## config.mk

```make
export PLATFORM = ihp-sg13g2
export DESIGN_NAME = neokeon_decrypt_iter_flat
export DESIGN_NICKNAME = d
export VERILOG_FILES = /design/src/rtl/neokeon_decrypt_iter_if.sv /design/src/rtl/neokeon_decrypt_iter.sv /design/src/flat_wrapper.sv
export SDC_FILE = /design/constraint.sdc
export NUM_CORES = 1
export LEC_CHECK = 0
export BUFFER_PORTS_ARGS = -buffer_cell sg13g2_buf_2
export CAP_MARGIN = 10
export CORE_ASPECT_RATIO = 1.25
export CORE_UTILIZATION = 50
export DETAILED_ROUTE_END_ITERATION = 6
export PLACE_DENSITY = 0.71
export SYNTH_ARGS = -nofsm -noshare
export SYNTH_HDL_FRONTEND = slang
export SYNTH_SLANG_ARGS = --single-unit
```

## constraint.sdc

```tcl
create_clock -name inClk -period 3.4 [get_ports inClk]
set_input_delay 1.02 -clock inClk [delete_from_list [all_inputs] [get_ports inClk]]
set_output_delay 1.02 -clock inClk [all_outputs]
set_load 0.02 [all_outputs]
```

## src/rtl/neokeon_decrypt_iter_if.sv

```systemverilog
// Block-level bundle between the key/ciphertext register file, the Neokeon decryptor
// and the plaintext output buffer: valid/ready on the input side, valid/ack on the output side.
interface neokeon_decrypt_iter_if;
  logic         inValid;
  logic         outReady;
  logic [127:0] inKey;
  logic [127:0] inData;
  logic         outValid;
  logic         inAck;
  logic [127:0] outData;

  modport slave (
    input  inValid,
    input  inKey,
    input  inData,
    input  inAck,
    output outReady,
    output outValid,
    output outData
  );

  modport master (
    output inValid,
    output inKey,
    output inData,
    output inAck,
    input  outReady,
    input  outValid,
    input  outData
  );
endinterface

```

## src/rtl/neokeon_decrypt_iter.sv

```systemverilog
// Iterative Neokeon-128 decryption core: one round per clock, 16 rounds plus a final Theta.
// Optional macro NEOKEON_DEC_KEY_CACHE_EN retains the working key across blocks sharing a key.
module neokeon_decrypt_iter #(
  parameter int NR = 16,
  parameter int W  = 32
) (
  input logic                   inClk,
  input logic                   inRstN,
  neokeon_decrypt_iter_if.slave bus
);

  typedef enum logic [2:0] {
    IDLE     = 3'd0,
    KEYSCHED = 3'd1,
    ROUND    = 3'd2,
    FINAL    = 3'd3,
    DONE     = 3'd4
  } state_t;

  localparam int         BW         = 4 * W;
  localparam logic [3:0] LAST_ROUND = 4'(NR - 1);
  localparam logic [4:0] RC_FIRST   = 5'(NR);

  function automatic logic [W-1:0] rotl(input logic [W-1:0] x, input int n);
    return (x << n) | (x >> (W - n));
  endfunction

  function automatic logic [W-1:0] rotr(input logic [W-1:0] x, input int n);
    return (x >> n) | (x << (W - n));
  endfunction

  function automatic logic [BW-1:0] theta(input logic [BW-1:0] k, input logic [BW-1:0] s);
    logic [W-1:0] a0, a1, a2, a3, t;
    a0 = s[4*W-1:3*W];
    a1 = s[3*W-1:2*W];
    a2 = s[2*W-1:W];
    a3 = s[W-1:0];
    t  = a0 ^ a2;
    t  = t ^ rotl(t, 8) ^ rotr(t, 8);
    a1 = a1 ^ t;
    a3 = a3 ^ t;
    a0 = a0 ^ k[4*W-1:3*W];
    a1 = a1 ^ k[3*W-1:2*W];
    a2 = a2 ^ k[2*W-1:W];
    a3 = a3 ^ k[W-1:0];
    t  = a1 ^ a3;
    t  = t ^ rotl(t, 8) ^ rotr(t, 8);
    a0 = a0 ^ t;
    a2 = a2 ^ t;
    return {a0, a1, a2, a3};
  endfunction

  function automatic logic [BW-1:0] pi1(input logic [BW-1:0] s);
    return {s[4*W-1:3*W], rotl(s[3*W-1:2*W], 1), rotl(s[2*W-1:W], 5), rotl(s[W-1:0], 2)};
  endfunction

  function automatic logic [BW-1:0] pi2(input logic [BW-1:0] s);
    return {s[4*W-1:3*W], rotr(s[3*W-1:2*W], 1), rotr(s[2*W-1:W], 5), rotr(s[W-1:0], 2)};
  endfunction

  // Gamma is its own inverse, so the same nonlinear step serves both directions.
  function automatic logic [BW-1:0] gamma(input logic [BW-1:0] s);
    logic [W-1:0] a0, a1, a2, a3, tmp;
    a0  = s[4*W-1:3*W];
    a1  = s[3*W-1:2*W];
    a2  = s[2*W-1:W];
    a3  = s[W-1:0];
    a1  = a1 ^ (~a3 & ~a2);
    a0  = a0 ^ (a2 & a1);
    tmp = a3;
    a3  = a0;
    a0  = tmp;
    a2  = a2 ^ a0 ^ a1 ^ a3;
    a1  = a1 ^ (~a3 & ~a2);
    a0  = a0 ^ (a2 & a1);
    return {a0, a1, a2, a3};
  endfunction

  function automatic logic [BW-1:0] dec_round(input logic [BW-1:0] s, input logic [BW-1:0] k,
                                              input logic [7:0] c);
    logic [BW-1:0] x;
    x = theta(k, s);
    x[3*W+7:3*W] = x[3*W+7:3*W] ^ c;
    return pi2(gamma(pi1(x)));
  endfunction

  function automatic logic [7:0] rc_rom(input logic [4:0] idx);
    logic [7:0] c;
    case (idx)
      5'd0:    c = 8'h80;
      5'd1:    c = 8'h1B;
      5'd2:    c = 8'h36;
      5'd3:    c = 8'h6C;
      5'd4:    c = 8'hD8;
      5'd5:    c = 8'hAB;
      5'd6:    c = 8'h4D;
      5'd7:    c = 8'h9A;
      5'd8:    c = 8'h2F;
      5'd9:    c = 8'h5E;
      5'd10:   c = 8'hBC;
      5'd11:   c = 8'h63;
      5'd12:   c = 8'hC6;
      5'd13:   c = 8'h97;
      5'd14:   c = 8'h35;
      5'd15:   c = 8'h6A;
      5'd16:   c = 8'hD4;
      default: c = 8'h00;
    endcase
    return c;
  endfunction

  state_t        state, state_n;
  logic [3:0]    cnt, cnt_n;
  logic [BW-1:0] st, st_n;
  logic [BW-1:0] wk, wk_n;
  logic [BW-1:0] key_q, key_n;
  logic [BW-1:0] data_q, data_n;
  logic          valid_q, valid_n;
  logic          ready_q, ready_n;
  logic [7:0]    rc;
  logic [BW-1:0] round_out;
  logic [BW-1:0] final_out;
  logic          key_hit;

`ifdef NEOKEON_DEC_KEY_CACHE_EN
  logic cache_vld, cache_n;

  assign key_hit = cache_vld && (bus.inKey == key_q);
`else
  assign key_hit = 1'b0;
`endif

  // Round constant for the current cycle: descending from RC[NR], RC[0] in FINAL.
  always_comb begin
    if (state == FINAL) begin
      rc = rc_rom(5'd0);
    end else begin
      rc = rc_rom(RC_FIRST - {1'b0, cnt});
    end
  end

  // Datapath results for ROUND and FINAL cycles.
  always_comb begin
    round_out = dec_round(st, wk, rc);
    final_out = theta(wk, st);
    final_out[3*W+7:3*W] = final_out[3*W+7:3*W] ^ rc;
  end

  // Next-state and next-register logic.
  always_comb begin
    state_n = state;
    cnt_n   = cnt;
    st_n    = st;
    wk_n    = wk;
    key_n   = key_q;
    data_n  = data_q;
    valid_n = valid_q;
    ready_n = ready_q;
`ifdef NEOKEON_DEC_KEY_CACHE_EN
    cache_n = cache_vld;
`endif
    case (state)
      IDLE: begin
        if (bus.inValid && ready_q) begin
          key_n   = bus.inKey;
          st_n    = bus.inData;
          ready_n = 1'b0;
          cnt_n   = 4'd0;
`ifdef NEOKEON_DEC_KEY_CACHE_EN
          cache_n = key_hit;
`endif
          if (key_hit) begin
            state_n = ROUND;
          end else begin
            state_n = KEYSCHED;
          end
        end else begin
          state_n = IDLE;
        end
      end
      KEYSCHED: begin
        // Working key is Theta of K under a null key (K passed as the state).
        wk_n    = theta({BW{1'b0}}, key_q);
        cnt_n   = 4'd0;
        state_n = ROUND;
`ifdef NEOKEON_DEC_KEY_CACHE_EN
        cache_n = 1'b1;
`endif
      end
      ROUND: begin
        st_n  = round_out;
        cnt_n = cnt + 4'd1;
        if (cnt == LAST_ROUND) begin
          state_n = FINAL;
        end else begin
          state_n = ROUND;
        end
      end
      FINAL: begin
        st_n    = final_out;
        data_n  = final_out;
        valid_n = 1'b1;
        state_n = DONE;
      end
      DONE: begin
        if (bus.inAck) begin
          valid_n = 1'b0;
          ready_n = 1'b1;
          state_n = IDLE;
        end else begin
          state_n = DONE;
        end
      end
      default: begin
        valid_n = 1'b0;
        ready_n = 1'b1;
        state_n = IDLE;
      end
    endcase
  end

  // FSM state register.
  always_ff @(posedge inClk or negedge inRstN) begin
    if (!inRstN) begin
      state <= IDLE;
    end else begin
      state <= state_n;
    end
  end

  // Datapath, key and registered handshake outputs.
  always_ff @(posedge inClk or negedge inRstN) begin
    if (!inRstN) begin
      cnt     <= 4'd0;
      st      <= {BW{1'b0}};
      wk      <= {BW{1'b0}};
      key_q   <= {BW{1'b0}};
      data_q  <= {BW{1'b0}};
      valid_q <= 1'b0;
      ready_q <= 1'b1;
    end else begin
      cnt     <= cnt_n;
      st      <= st_n;
      wk      <= wk_n;
      key_q   <= key_n;
      data_q  <= data_n;
      valid_q <= valid_n;
      ready_q <= ready_n;
    end
  end

`ifdef NEOKEON_DEC_KEY_CACHE_EN
  // Cache validity: set once WK is derived, cleared by a key mismatch or reset.
  always_ff @(posedge inClk or negedge inRstN) begin
    if (!inRstN) begin
      cache_vld <= 1'b0;
    end else begin
      cache_vld <= cache_n;
    end
  end
`endif

  assign bus.outReady = ready_q;
  assign bus.outValid = valid_q;
  assign bus.outData  = data_q;

endmodule

```

## src/flat_wrapper.sv

```systemverilog
// flat-port wrapper written by rule: the top's interface ports become plain ports
module neokeon_decrypt_iter_flat 
#(
  parameter int NR = 16,
  parameter int W  = 32
)
  (inClk, inRstN, bus_inValid, bus_inKey, bus_inData, bus_inAck, bus_outReady, bus_outValid, bus_outData);
  neokeon_decrypt_iter_if bus_i ();
  input logic inClk;
  input logic inRstN;
  input wire logic [$bits(bus_i.inValid)-1:0] bus_inValid;
  input wire logic [$bits(bus_i.inKey)-1:0] bus_inKey;
  input wire logic [$bits(bus_i.inData)-1:0] bus_inData;
  input wire logic [$bits(bus_i.inAck)-1:0] bus_inAck;
  output wire logic [$bits(bus_i.outReady)-1:0] bus_outReady;
  output wire logic [$bits(bus_i.outValid)-1:0] bus_outValid;
  output wire logic [$bits(bus_i.outData)-1:0] bus_outData;
  assign bus_i.inValid = bus_inValid;
  assign bus_i.inKey = bus_inKey;
  assign bus_i.inData = bus_inData;
  assign bus_i.inAck = bus_inAck;
  assign bus_outReady = bus_i.outReady;
  assign bus_outValid = bus_i.outValid;
  assign bus_outData = bus_i.outData;
  neokeon_decrypt_iter #(.NR(NR), .W(W)) u_core (.inClk(inClk), .inRstN(inRstN), .bus(bus_i));
endmodule
```

==> key figures, run 1 <==
Run status
  – Status: finished with violations
  – Failing checks: max-fanout violations

Detailed routing
  – WL Metal3: 73600 µm
  – # DRC: 0
  – Metal2 WL: 65000 µm
  – Final ANT Viol Nets: 0
  – DR WL Metal4: 10500 µm
  – WL per Instance: 39.7 µm
  – DR pass1 iterations: 5
  – Initial drt markers: 2077
  – DR vias: 25.3k
  – Routed WL: 150000 µm
  – Post-DR vias/cell: 6.71

Die
  – Die width: 334 µm
  – Ports: 390
  – Initial core utilization: 50.5%
  – FP Rows: 98
  – Full die area: 136000 µm²
  – Core area: 111000 µm²
  – Die Y: 409 µm
  – Well-Tap Cells: 0

Finish
  – Layout Nets: 4018
  – Most frequent cells in the layout: xnor2_1 (619), dfrbpq_1 (521), buf_2 (405)
  – Most common cell after layout, fill and taps aside: xnor2_1
  – Footprint of the multi-input gates: 27700 µm²
  – Area growth from synthesis to layout: 15.0%
  – FILL cells: 5760
  – Final instance area: 64200 µm²
  – Share of layout cells above drive strength 1: 13.4%
  – # diodes: 0
  – Reg area: 25500 µm²

Timing
  – Clock skew: 0.0133 ns
  – Final Hold Violating Endpoints: 0
  – Worst-Margin Slew: 0.696 ns
  – Endpoints failing setup: 0
  – Sum of negative setup slack: 0 ns
  – RSZ-0062 raised after global routing: no
  – Fin. max-slew vios: 0
  – Fmax: 406 MHz
  – Max-slew headroom: 72.2%
  – Fin crit period: 2.47 ns
  – Fin crit share: 72.5%
  – Max-fanout violation count: 1

Hold path
  – HP Start: u_core.bus.outData[33]$_DFFE_PN0P_
  – HP Class: reg -> reg

Worst setup path
  – Reg2reg start: u_core.st[14]$_DFFE_PN0P_
  – Cell mode on critical path: xnor2_1
  – Buffers and inverters on the worst path: 0
  – Crit path launch type: flop
  – Crit-path max FO: 7
  – CP max stage delay: 0.55 ns
  – CP endpoint kind: flop
  – Family with the most delay on the worst path: XOR/XNOR gates
  – Worst EP arrival: 2.67 ns
  – Crit path max-delay cell type: xnor2_1
  – CP Class: reg -> reg
  – Worst Path Required: 3.60 ns
  – CP Cell Sequence: xnor2_1 > xnor2_1 > xnor2_1 > xnor2_1 > xnor2_1 > mux2_1 > xnor2_1 > a21oi_1 > a21oi_1
  – Crit path from: u_core.st[14]$_DFFE_PN0P_

Clocking
  – Root Buffer: buf_16
  – CTS Buf Count: 83
  – Clock Latency Late Sink: 0.34 ns
  – Cts hold-fix bufs: 0
  – Clk slew on worst S/H paths: 0.02 ns
  – Post-CTS Setup Bufs: 0
  – # resized after CTS: 0
  – H-tree lvl count: 4
  – Clock sink count: 521
  – CTS tree: done
  – Clock buffer depth: 3

Yosys
  – Distinct cells, synth: 27
  – Register area share after synthesis: 45.7%
  – Syn Nets: 3479
  – Syn avg cell area: 17.3 µm²
  – Register bit total from synthesis: 521
  – Share of the synthesized area in the top cell type: 45.7%
  – Synth Cell Area: 55800 µm²
  – Post-synth top area cell: dfrbpq_1
  – Yosys warnings: 1
  – Synth area leaders: dfrbpq_1 (46%), xnor2_1 (16%), mux2_1 (6.8%)
  – Post-Synthesis Cells: 3219

Global route
  – Initial antenna violation count: 0
  – GRT overflow: 0
  – Largest net degree at the start of global routing: 17
  – First-pass GRT wire length: 209000 µm
  – Vias in the first global route: 25.0k
  – Total GRT Usage: 14.0%

Placement
  – Detail Placement HPWL: 125000 µm
  – Placer Congestion: 0.576
  – Dpl cell area: 59700 µm²
  – # port buffers: 389

Flow run
  – Max Cap Viol: 0
==> layout make-up <==
| cell class | count | area share (%) |
|---|---|---|
| Multi-Input combinational cell | 2337 | 43.2 |
| Sequential cell | 521 | 39.8 |
| Timing Repair Buffer | 718 | 9.31 |
| Clock buffer | 98 | 6.93 |
| Inverter | 97 | 0.823 |
| Clock inverter | 1 | 0.00848 |
==> routing by layer <==
metal   global-route usage, %  part of all wire [%]
Metal2                   30.8                    43
Metal3                   24.6                    49
Metal4                  0.949                   7.0
Metal5                 0.0803                  0.43
==> worst min-delay path, cell delays in order, from the launching register on <==
cell and delay, ns:
dfrbpq_1 0.17, nand2_1 0.03, o21ai_1 0.04
==> sequential cells by signal, indices dropped and copies added (netlist names) <==
name / cells
u_core.key_q: 128
u_core.bus.outValid: 1
u_core.bus.outData: 128
u_core.cnt: 4
u_core.wk: 128
u_core.bus.outReady: 1
u_core.st: 128
u_core.state: 3
==> synth_stat cells, drive strengths merged <==
cell / count
a21o: 46
a21oi: 130
a221oi: 93
a22oi: 57
and2: 37
and3: 1
and4: 6
buf: 264
dfrbpq: 521
inv: 97
mux2: 208
nand2: 279
nand2b: 39
nand3: 27
nand3b: 3
nor2: 155
nor2b: 12
nor3: 29
nor4: 17
o21ai: 352
or2: 9
or3: 1
xnor2: 619
xor2: 217
==> stage by stage <==
step	util, %	hold slack, ns	worst slack [ns]	instances
floorplan	-	0.270	1.20	3219
global placement	54.0	0.272	0.897	3673
detailed placement	54.0	0.275	0.859	3673
CTS	58.0	0.282	0.974	3772
global route	58.0	0.293	0.814	3772
finish	58.0	0.278	0.934	3772
==> logic make-up after synthesis <==
logic type      after synthesis  synth area share, %
compound gates              678                 12.4
xor+xnor                    836                 21.7
buf+inv                     361                 4.62
flops                       521                 45.7
mux                         208                 6.76
simple gates                615                 8.73
==> final timing paths <==
path                                                       to  slack (ns)  depth (start not counted)
max                                 u_core.st[46]$_DFFE_PN0P_        0.93                          9
min                        u_core.bus.outData[33]$_DFFE_PN0P_        0.28                          2
max reg2reg                         u_core.st[46]$_DFFE_PN0P_        0.93                          9
min reg2reg                u_core.bus.outData[33]$_DFFE_PN0P_        0.28                          2
max in group asynchronous        u_core.key_q[18]$_DFFE_PN0P_        1.39                          5
min in group asynchronous           u_core.wk[33]$_DFFE_PN0P_        1.14                          2
Power of run 1 is not shown: default switching activity piles up to over one toggle a cycle in this logic, so the estimate is an artifact.
==> inputs of run 2 (changes only) <==
Clock period 3.4 ns to 2.35 ns, I/O delays scaled along.
==> run 2 against run 1 <==
Net effect: the run still ends with max-fanout violations unresolved; non-clock buffer count up 188; largest cell class unchanged; wire length up 4.2%; register-to-register slack worse by 0.82 ns; cell count up 5.0%; worst hold slack about the same; sequential cell count unchanged; die area unchanged; critical path type unchanged; count of clock-buffer cells in the layout unchanged; maximum frequency up 10%; sequential share of layout area down 1.0 points; first-iteration DRC count up 16%.
==> key figures, run 2 (same netlist as run 1, synthesis figures left out) <==
Finish
  – Layout Nets: 4206 (+4.7%)
  – # diodes: 0 (unchanged)
  – Reg area: 25500 µm² (unchanged)
  – Most frequent cells in the layout: xnor2_1 (619), dfrbpq_1 (521), buf_2 (442), buf_1 (442), o21ai_1 (352)
  – Share of layout cells above drive strength 1: 14.2% (+0.78 points)
  – FILL cells: 5727 (-0.57%)
  – Area growth from synthesis to layout: 18.0%
  – Footprint of the multi-input gates: 27700 µm² (unchanged)
  – Most common cell after layout, fill and taps aside: xnor2_1

Placement
  – # port buffers: 389 (unchanged)
  – Placement Setup Slack: 0.0693 ns (-0.790 ns)
  – Detail Placement HPWL: 130000 µm (+4.5%)
  – Placer Congestion: 0.563 (-2.2%)

Global route
  – Largest net degree at the start of global routing: 17 (unchanged)
  – Initial antenna violation count: 0 (unchanged)
  – Total GRT Usage: 14.6% (+0.64 points)
  – First-pass GRT wire length: 218000 µm (+4.1%)
  – GRT overflow: 0 (unchanged)
  – Vias in the first global route: 26.1k (+4.4%)

Detailed routing
  – DR pass1 iterations: 5 (unchanged)
  – Initial drt markers: 2412 (+16%)
  – WL Metal3: 76200 µm (+3.5%)
  – Routed WL: 156000 µm (+4.2%)
  – # DRC: 0 (unchanged)
  – Post-DR vias/cell: 6.64 (-1.0%)
  – Final ANT Viol Nets: 0 (unchanged)
  – DR WL Metal4: 12000 µm (+14%)
  – WL per Instance: 39.4 µm (-0.73%)
  – Metal2 WL: 67400 µm (+3.6%)
  – DR vias: 26.3k (+3.9%)

Run status
  – Status: finished with violations
  – Failing checks: max-fanout violations

Worst setup path
  – RR Endpoint: u_core.st[33]$_DFFE_PN0P_
  – R2R Setup Slk: 0.11 ns (-0.82 ns)
  – Worst R2R Path Depth: 10 (+1)
  – Crit path launch type: flop
  – CP endpoint kind: flop
  – Family with the most delay on the worst path: XOR/XNOR gates
  – CP max stage delay: 0.33 ns (-0.22 ns)
  – Worst EP arrival: 2.46 ns (-0.21 ns)
  – Buffers and inverters on the worst path: 1 (+1)
  – Crit path max-delay cell type: xnor2_1
  – Crit-path max FO: 5 (-2)
  – Reg2reg start: u_core.st[14]$_DFFE_PN0P_
  – CP Class: reg -> reg
  – CP Cell Sequence: xnor2_1 > xnor2_1 > xnor2_1 > buf_1 > xnor2_1 > xnor2_1 > xnor2_1 > nor2_1 > nor3_1 > a21oi_1
  – Worst Path Required: 2.57 ns (-1.03 ns)
  – Cell mode on critical path: xnor2_1

Flow run
  – Max Cap Viol: 0 (unchanged)

Die
  – Die width: 334 µm (unchanged)
  – Well-Tap Cells: 0 (unchanged)
  – Initial core utilization: 50.5% (unchanged)
  – Die Y: 409 µm (unchanged)
  – FP Rows: 98 (unchanged)
  – Core area: 111000 µm² (unchanged)
  – Ports: 390 (unchanged)
  – Full die area: 136000 µm² (unchanged)

Timing
  – Final Hold Violating Endpoints: 0 (unchanged)
  – Max-slew headroom: 74.8% (+2.6 points)
  – Fin. max-slew vios: 0 (unchanged)
  – Worst-Margin Slew: 0.632 ns (-0.0639 ns)
  – Fmax: 446 MHz (+10%)
  – RSZ-0062 raised after global routing: no
  – Clock skew: 0.0162 ns (+0.00286 ns)
  – Max-fanout violation count: 1 (unchanged)
  – Endpoints failing setup: 0 (unchanged)
  – Sum of negative setup slack: 0 ns (unchanged)
  – Fin crit share: 95.3% (+23 points)
  – Fin crit period: 2.24 ns (-0.225 ns)
  – Setup WS post-layout: 0.110 ns (-0.825 ns)

Clocking
  – Clock sink count: 521 (unchanged)
  – # resized after CTS: 0 (unchanged)
  – Root Buffer: buf_16
  – Clock Latency Late Sink: 0.35 ns (about the same)
  – Clock buffer depth: 3 (unchanged)
  – H-tree lvl count: 4 (unchanged)
  – Clk slew on worst S/H paths: 0.03 ns (about the same)
  – CTS Buf Count: 83 (unchanged)
  – CTS tree: done

Hold path
  – Hold path endpoint: u_core.bus.outData[80]$_DFFE_PN0P_
  – WHS Path Cells: 2 (unchanged)
  – HP Class: reg -> reg
  – HP Start: u_core.bus.outData[80]$_DFFE_PN0P_
run 2: cell types whose count changed in the layout (fill, tap and decap cells not counted):
cell and delta:
buf_1 +132, buf_4 +9, buf_8 +10, buf_2 +37
run 2: metrics by stage:
| step | cell area [µm²] | cells | hold WS (ns) | utilization [%] |
|---|---|---|---|---|
| after floorplan | 55800 | 3219 | 0.270 | - |
| after global placement | 61200 | 3846 | 0.272 | 55.4 |
| after detailed placement | 61200 | 3846 | 0.275 | 55.4 |
| after CTS | 65700 | 3945 | 0.283 | 59.4 |
| after global routing | 65800 | 3960 | 0.295 | 59.5 |
| final | 65800 | 3960 | 0.278 | 59.5 |
run 2: cell type report:
class,instances,area share (%)
repair buffers,906,11.6
inverters,97,0.802
clock buffers,98,6.75
clock inverters,1,0.00827
multi-input cells,2337,42.1
flip-flops and latches,521,38.8
run 2: tightest hold or removal path, stage by stage (launching register included):
cell      delay (ns)
dfrbpq_1        0.17
nand2_1         0.03
o21ai_1         0.04
run 2: timing repair:
item | in CTS | in global routing
hold buffers | 0 | 0
setup buffers | 0 | 15
endpoints found under the setup margin | 0 | 10
run 2: how the worst max path moves through the flow:
stage / start / cells past startpoint / end / slack (ns)
finish: u_core.st[14]$_DFFE_PN0P_ / 10 / u_core.st[33]$_DFFE_PN0P_ / 0.11
global route: u_core.st[17]$_DFFE_PN0P_ / 10 / u_core.st[105]$_DFFE_PN0P_ / 0.02
CTS: u_core.st[15]$_DFFE_PN0P_ / 10 / u_core.st[83]$_DFFE_PN0P_ / 0.03
detailed placement: u_core.st[15]$_DFFE_PN0P_ / 10 / u_core.st[83]$_DFFE_PN0P_ / 0.07
global placement: u_core.st[15]$_DFFE_PN0P_ / 10 / u_core.st[83]$_DFFE_PN0P_ / 0.1
floorplan: bus_inValid / 9 / u_core.st[21]$_DFFE_PN0P_ / 0.46
run 2: layer usage:
layer / up-vias / share of wire (%) / GRT usage [%]
Metal5: - / 0.32 / 0.0627
Metal4: 55 / 7.7 / 1.43
Metal3: 1255 / 49 / 25.7
Metal2: 12300 / 43 / 31.9
Metal1: 12700 / - / -
Power of run 2 is left out for the same reason.
==> inputs of run 3 (changes only) <==
Settings changed: CTS_BUF_LIST from default to sg13g2_buf_8.
==> run 3 against run 2 <==
Net effect: the run still ends with max-fanout violations unresolved; clock skew up 0.0081 ns; maximum frequency down 2.7%; cell count about the same; register-to-register slack worse by 0.06 ns; setup slack worse by 0.062 ns; worst hold slack better by 0.0021 ns; sequential share of layout area up 1.3 points; core utilization down 2.0 points; critical endpoint is now u_core.st[8]$_DFFE_PN0P_; largest cell class unchanged.
==> key figures, run 3 (same netlist as run 1, synthesis figures left out) <==
Finish
  – FILL cells: 5968 (+4.2%)
  – Reg area: 25500 µm² (unchanged)
  – Footprint of the multi-input gates: 27700 µm² (unchanged)
  – Share of layout cells above drive strength 1: 14.2% (about the same)
  – Area growth from synthesis to layout: 14.1%
  – Most common cell after layout, fill and taps aside: xnor2_1
  – # diodes: 0 (unchanged)
  – Layout Nets: 4203 (-0.071%)
  – Most frequent cells in the layout: xnor2_1 (619), dfrbpq_1 (521), buf_2 (442)

Die
  – Ports: 390 (unchanged)
  – Initial core utilization: 50.5% (unchanged)
  – Full die area: 136000 µm² (unchanged)
  – FP Rows: 98 (unchanged)
  – Die width: 334 µm (unchanged)
  – Well-Tap Cells: 0 (unchanged)
  – Core area: 111000 µm² (unchanged)
  – Die Y: 409 µm (unchanged)

Hold path
  – HP Class: reg -> reg
  – HP Start: u_core.bus.outData[80]$_DFFE_PN0P_
  – Hold path endpoint: u_core.bus.outData[80]$_DFFE_PN0P_
  – WHS Path Cells: 2 (unchanged)

Clocking
  – CTS Buf Count: 83 (unchanged)
  – # resized after CTS: 0 (unchanged)
  – Clock Latency Late Sink: 0.38 ns (+0.03 ns)
  – Clock buffer depth: 3 (unchanged)
  – Clk slew on worst S/H paths: 0.04 ns (about the same)
  – Clock sink count: 521 (unchanged)
  – Cts hold-fix bufs: 0 (unchanged)
  – Root Buffer: buf_8
  – CTS tree: done
  – Post-CTS Setup Bufs: 0 (unchanged)
  – H-tree lvl count: 4 (unchanged)

Worst setup path
  – Worst EP arrival: 2.53 ns (+0.07 ns)
  – Worst R2R Path Depth: 10 (unchanged)
  – CP max stage delay: 0.37 ns (+0.04 ns)
  – CP Class: reg -> reg
  – RR Endpoint: u_core.st[8]$_DFFE_PN0P_
  – Reg2reg start: u_core.wk[82]$_DFFE_PN0P_
  – CP endpoint kind: flop
  – Crit path max-delay cell type: a221oi_1
  – Crit-path max FO: 8 (+3)
  – Cell mode on critical path: xnor2_1
  – Worst Path Required: 2.58 ns (about the same)
  – R2R Setup Slk: 0.05 ns (-0.06 ns)
  – Crit path launch type: flop
  – CP Cell Sequence: xor2_1 > xnor2_1 > buf_2 > xor2_1 > xnor2_1 > xnor2_1 > buf_1 > xnor2_1 > a221oi_1 > o21ai_1

Flow run
  – Max Cap Viol: 0 (unchanged)

Timing
  – RSZ-0062 raised after global routing: no
  – Fin. max-slew vios: 0 (unchanged)
  – Sum of negative setup slack: 0 ns (unchanged)
  – Max-slew headroom: 75.7% (+0.92 points)
  – Clock skew: 0.0243 ns (+0.00807 ns)
  – Fin crit share: 98.0% (+2.6 points)
  – Setup WS post-layout: 0.0476 ns (-0.0620 ns)
  – Endpoints failing setup: 0 (unchanged)
  – Fin crit period: 2.30 ns (+0.0620 ns)
  – Max-fanout violation count: 1 (unchanged)
  – Final Hold Violating Endpoints: 0 (unchanged)
  – Fmax: 434 MHz (-2.7%)
  – Worst-Margin Slew: 0.609 ns (-0.0230 ns)

Global route
  – Vias in the first global route: 26.0k (-0.27%)
  – GRT overflow: 0 (unchanged)
  – First-pass GRT wire length: 216000 µm (-1.0%)
  – Initial antenna violation count: 0 (unchanged)
  – Total GRT Usage: 14.4% (-0.21 points)
  – Largest net degree at the start of global routing: 17 (unchanged)

Detailed routing
  – WL per Instance: 39.0 µm (-0.91%)
  – DR vias: 26.4k (+0.21%)
  – # DRC: 0 (unchanged)
  – DR pass1 iterations: 7 (+2)
  – Initial drt markers: 2230 (-7.5%)
  – Routed WL: 155000 µm (-0.94%)
  – Final ANT Viol Nets: 0 (unchanged)
  – Post-DR vias/cell: 6.66 (+0.23%)

Placement
  – Placement Setup Slack: 0.0693 ns (unchanged)
  – Detail Placement HPWL: 130000 µm (unchanged)
  – Placer Congestion: 0.563 (unchanged)
  – # port buffers: 389 (unchanged)

Run status
  – Failing checks: max-fanout violations
  – Status: finished with violations
-- run 3: critical path, delay by kind of cell (launching register included) --
family                    cells  cell delay (ns)
AOI/OAI and AO/OA             2             0.49
buffers and inverters         2             0.37
xor gates and xnor gates      6             1.06
DFF                           1             0.21
-- run 3: worst max-delay path by stage --
| stage | end | depth (start not counted) | start |
|---|---|---|---|
| floorplan | u_core.st[21]$_DFFE_PN0P_ | 9 | bus_inValid |
| CTS | u_core.st[83]$_DFFE_PN0P_ | 10 | u_core.st[15]$_DFFE_PN0P_ |
| global placement | u_core.st[83]$_DFFE_PN0P_ | 10 | u_core.st[15]$_DFFE_PN0P_ |
| global route | u_core.st[55]$_DFFE_PN0P_ | 9 | u_core.st[92]$_DFFE_PN0P_ |
| detailed placement | u_core.st[83]$_DFFE_PN0P_ | 10 | u_core.st[15]$_DFFE_PN0P_ |
| finish | u_core.st[8]$_DFFE_PN0P_ | 10 | u_core.wk[82]$_DFFE_PN0P_ |
-- run 3: metal layers --
layer	track usage [%]	wire, µm	share of wire [%]	vias to the layer above
Metal1	-	-	-	12700
Metal2	31.2	66100	43	12400
Metal3	25.4	76000	49	1261
Metal4	1.43	11800	7.6	83
Metal5	0.0778	708	0.46	-
-- run 3: through the flow --
step	area, µm²	hold slack [ns]	std cells	util [%]
2_1_floorplan	55800	0.270	3219	-
3_3_place_gp	61200	0.272	3846	55.4
3_5_place_dp	61200	0.275	3846	55.4
4_1_cts	63600	0.284	3947	57.5
5_1_grt	63700	0.298	3959	57.6
6_report	63700	0.280	3959	57.6
-- run 3: cell type report --
class | count | share of cell area, %
multi-input cells | 2337 | 43.5
inverters | 97 | 0.829
repair buffers | 903 | 11.9
clock inverters | 3 | 0.0285
flip-flops and latches | 521 | 40.1
clock buffers | 98 | 3.63
Power of run 3 is left out for the same reason.
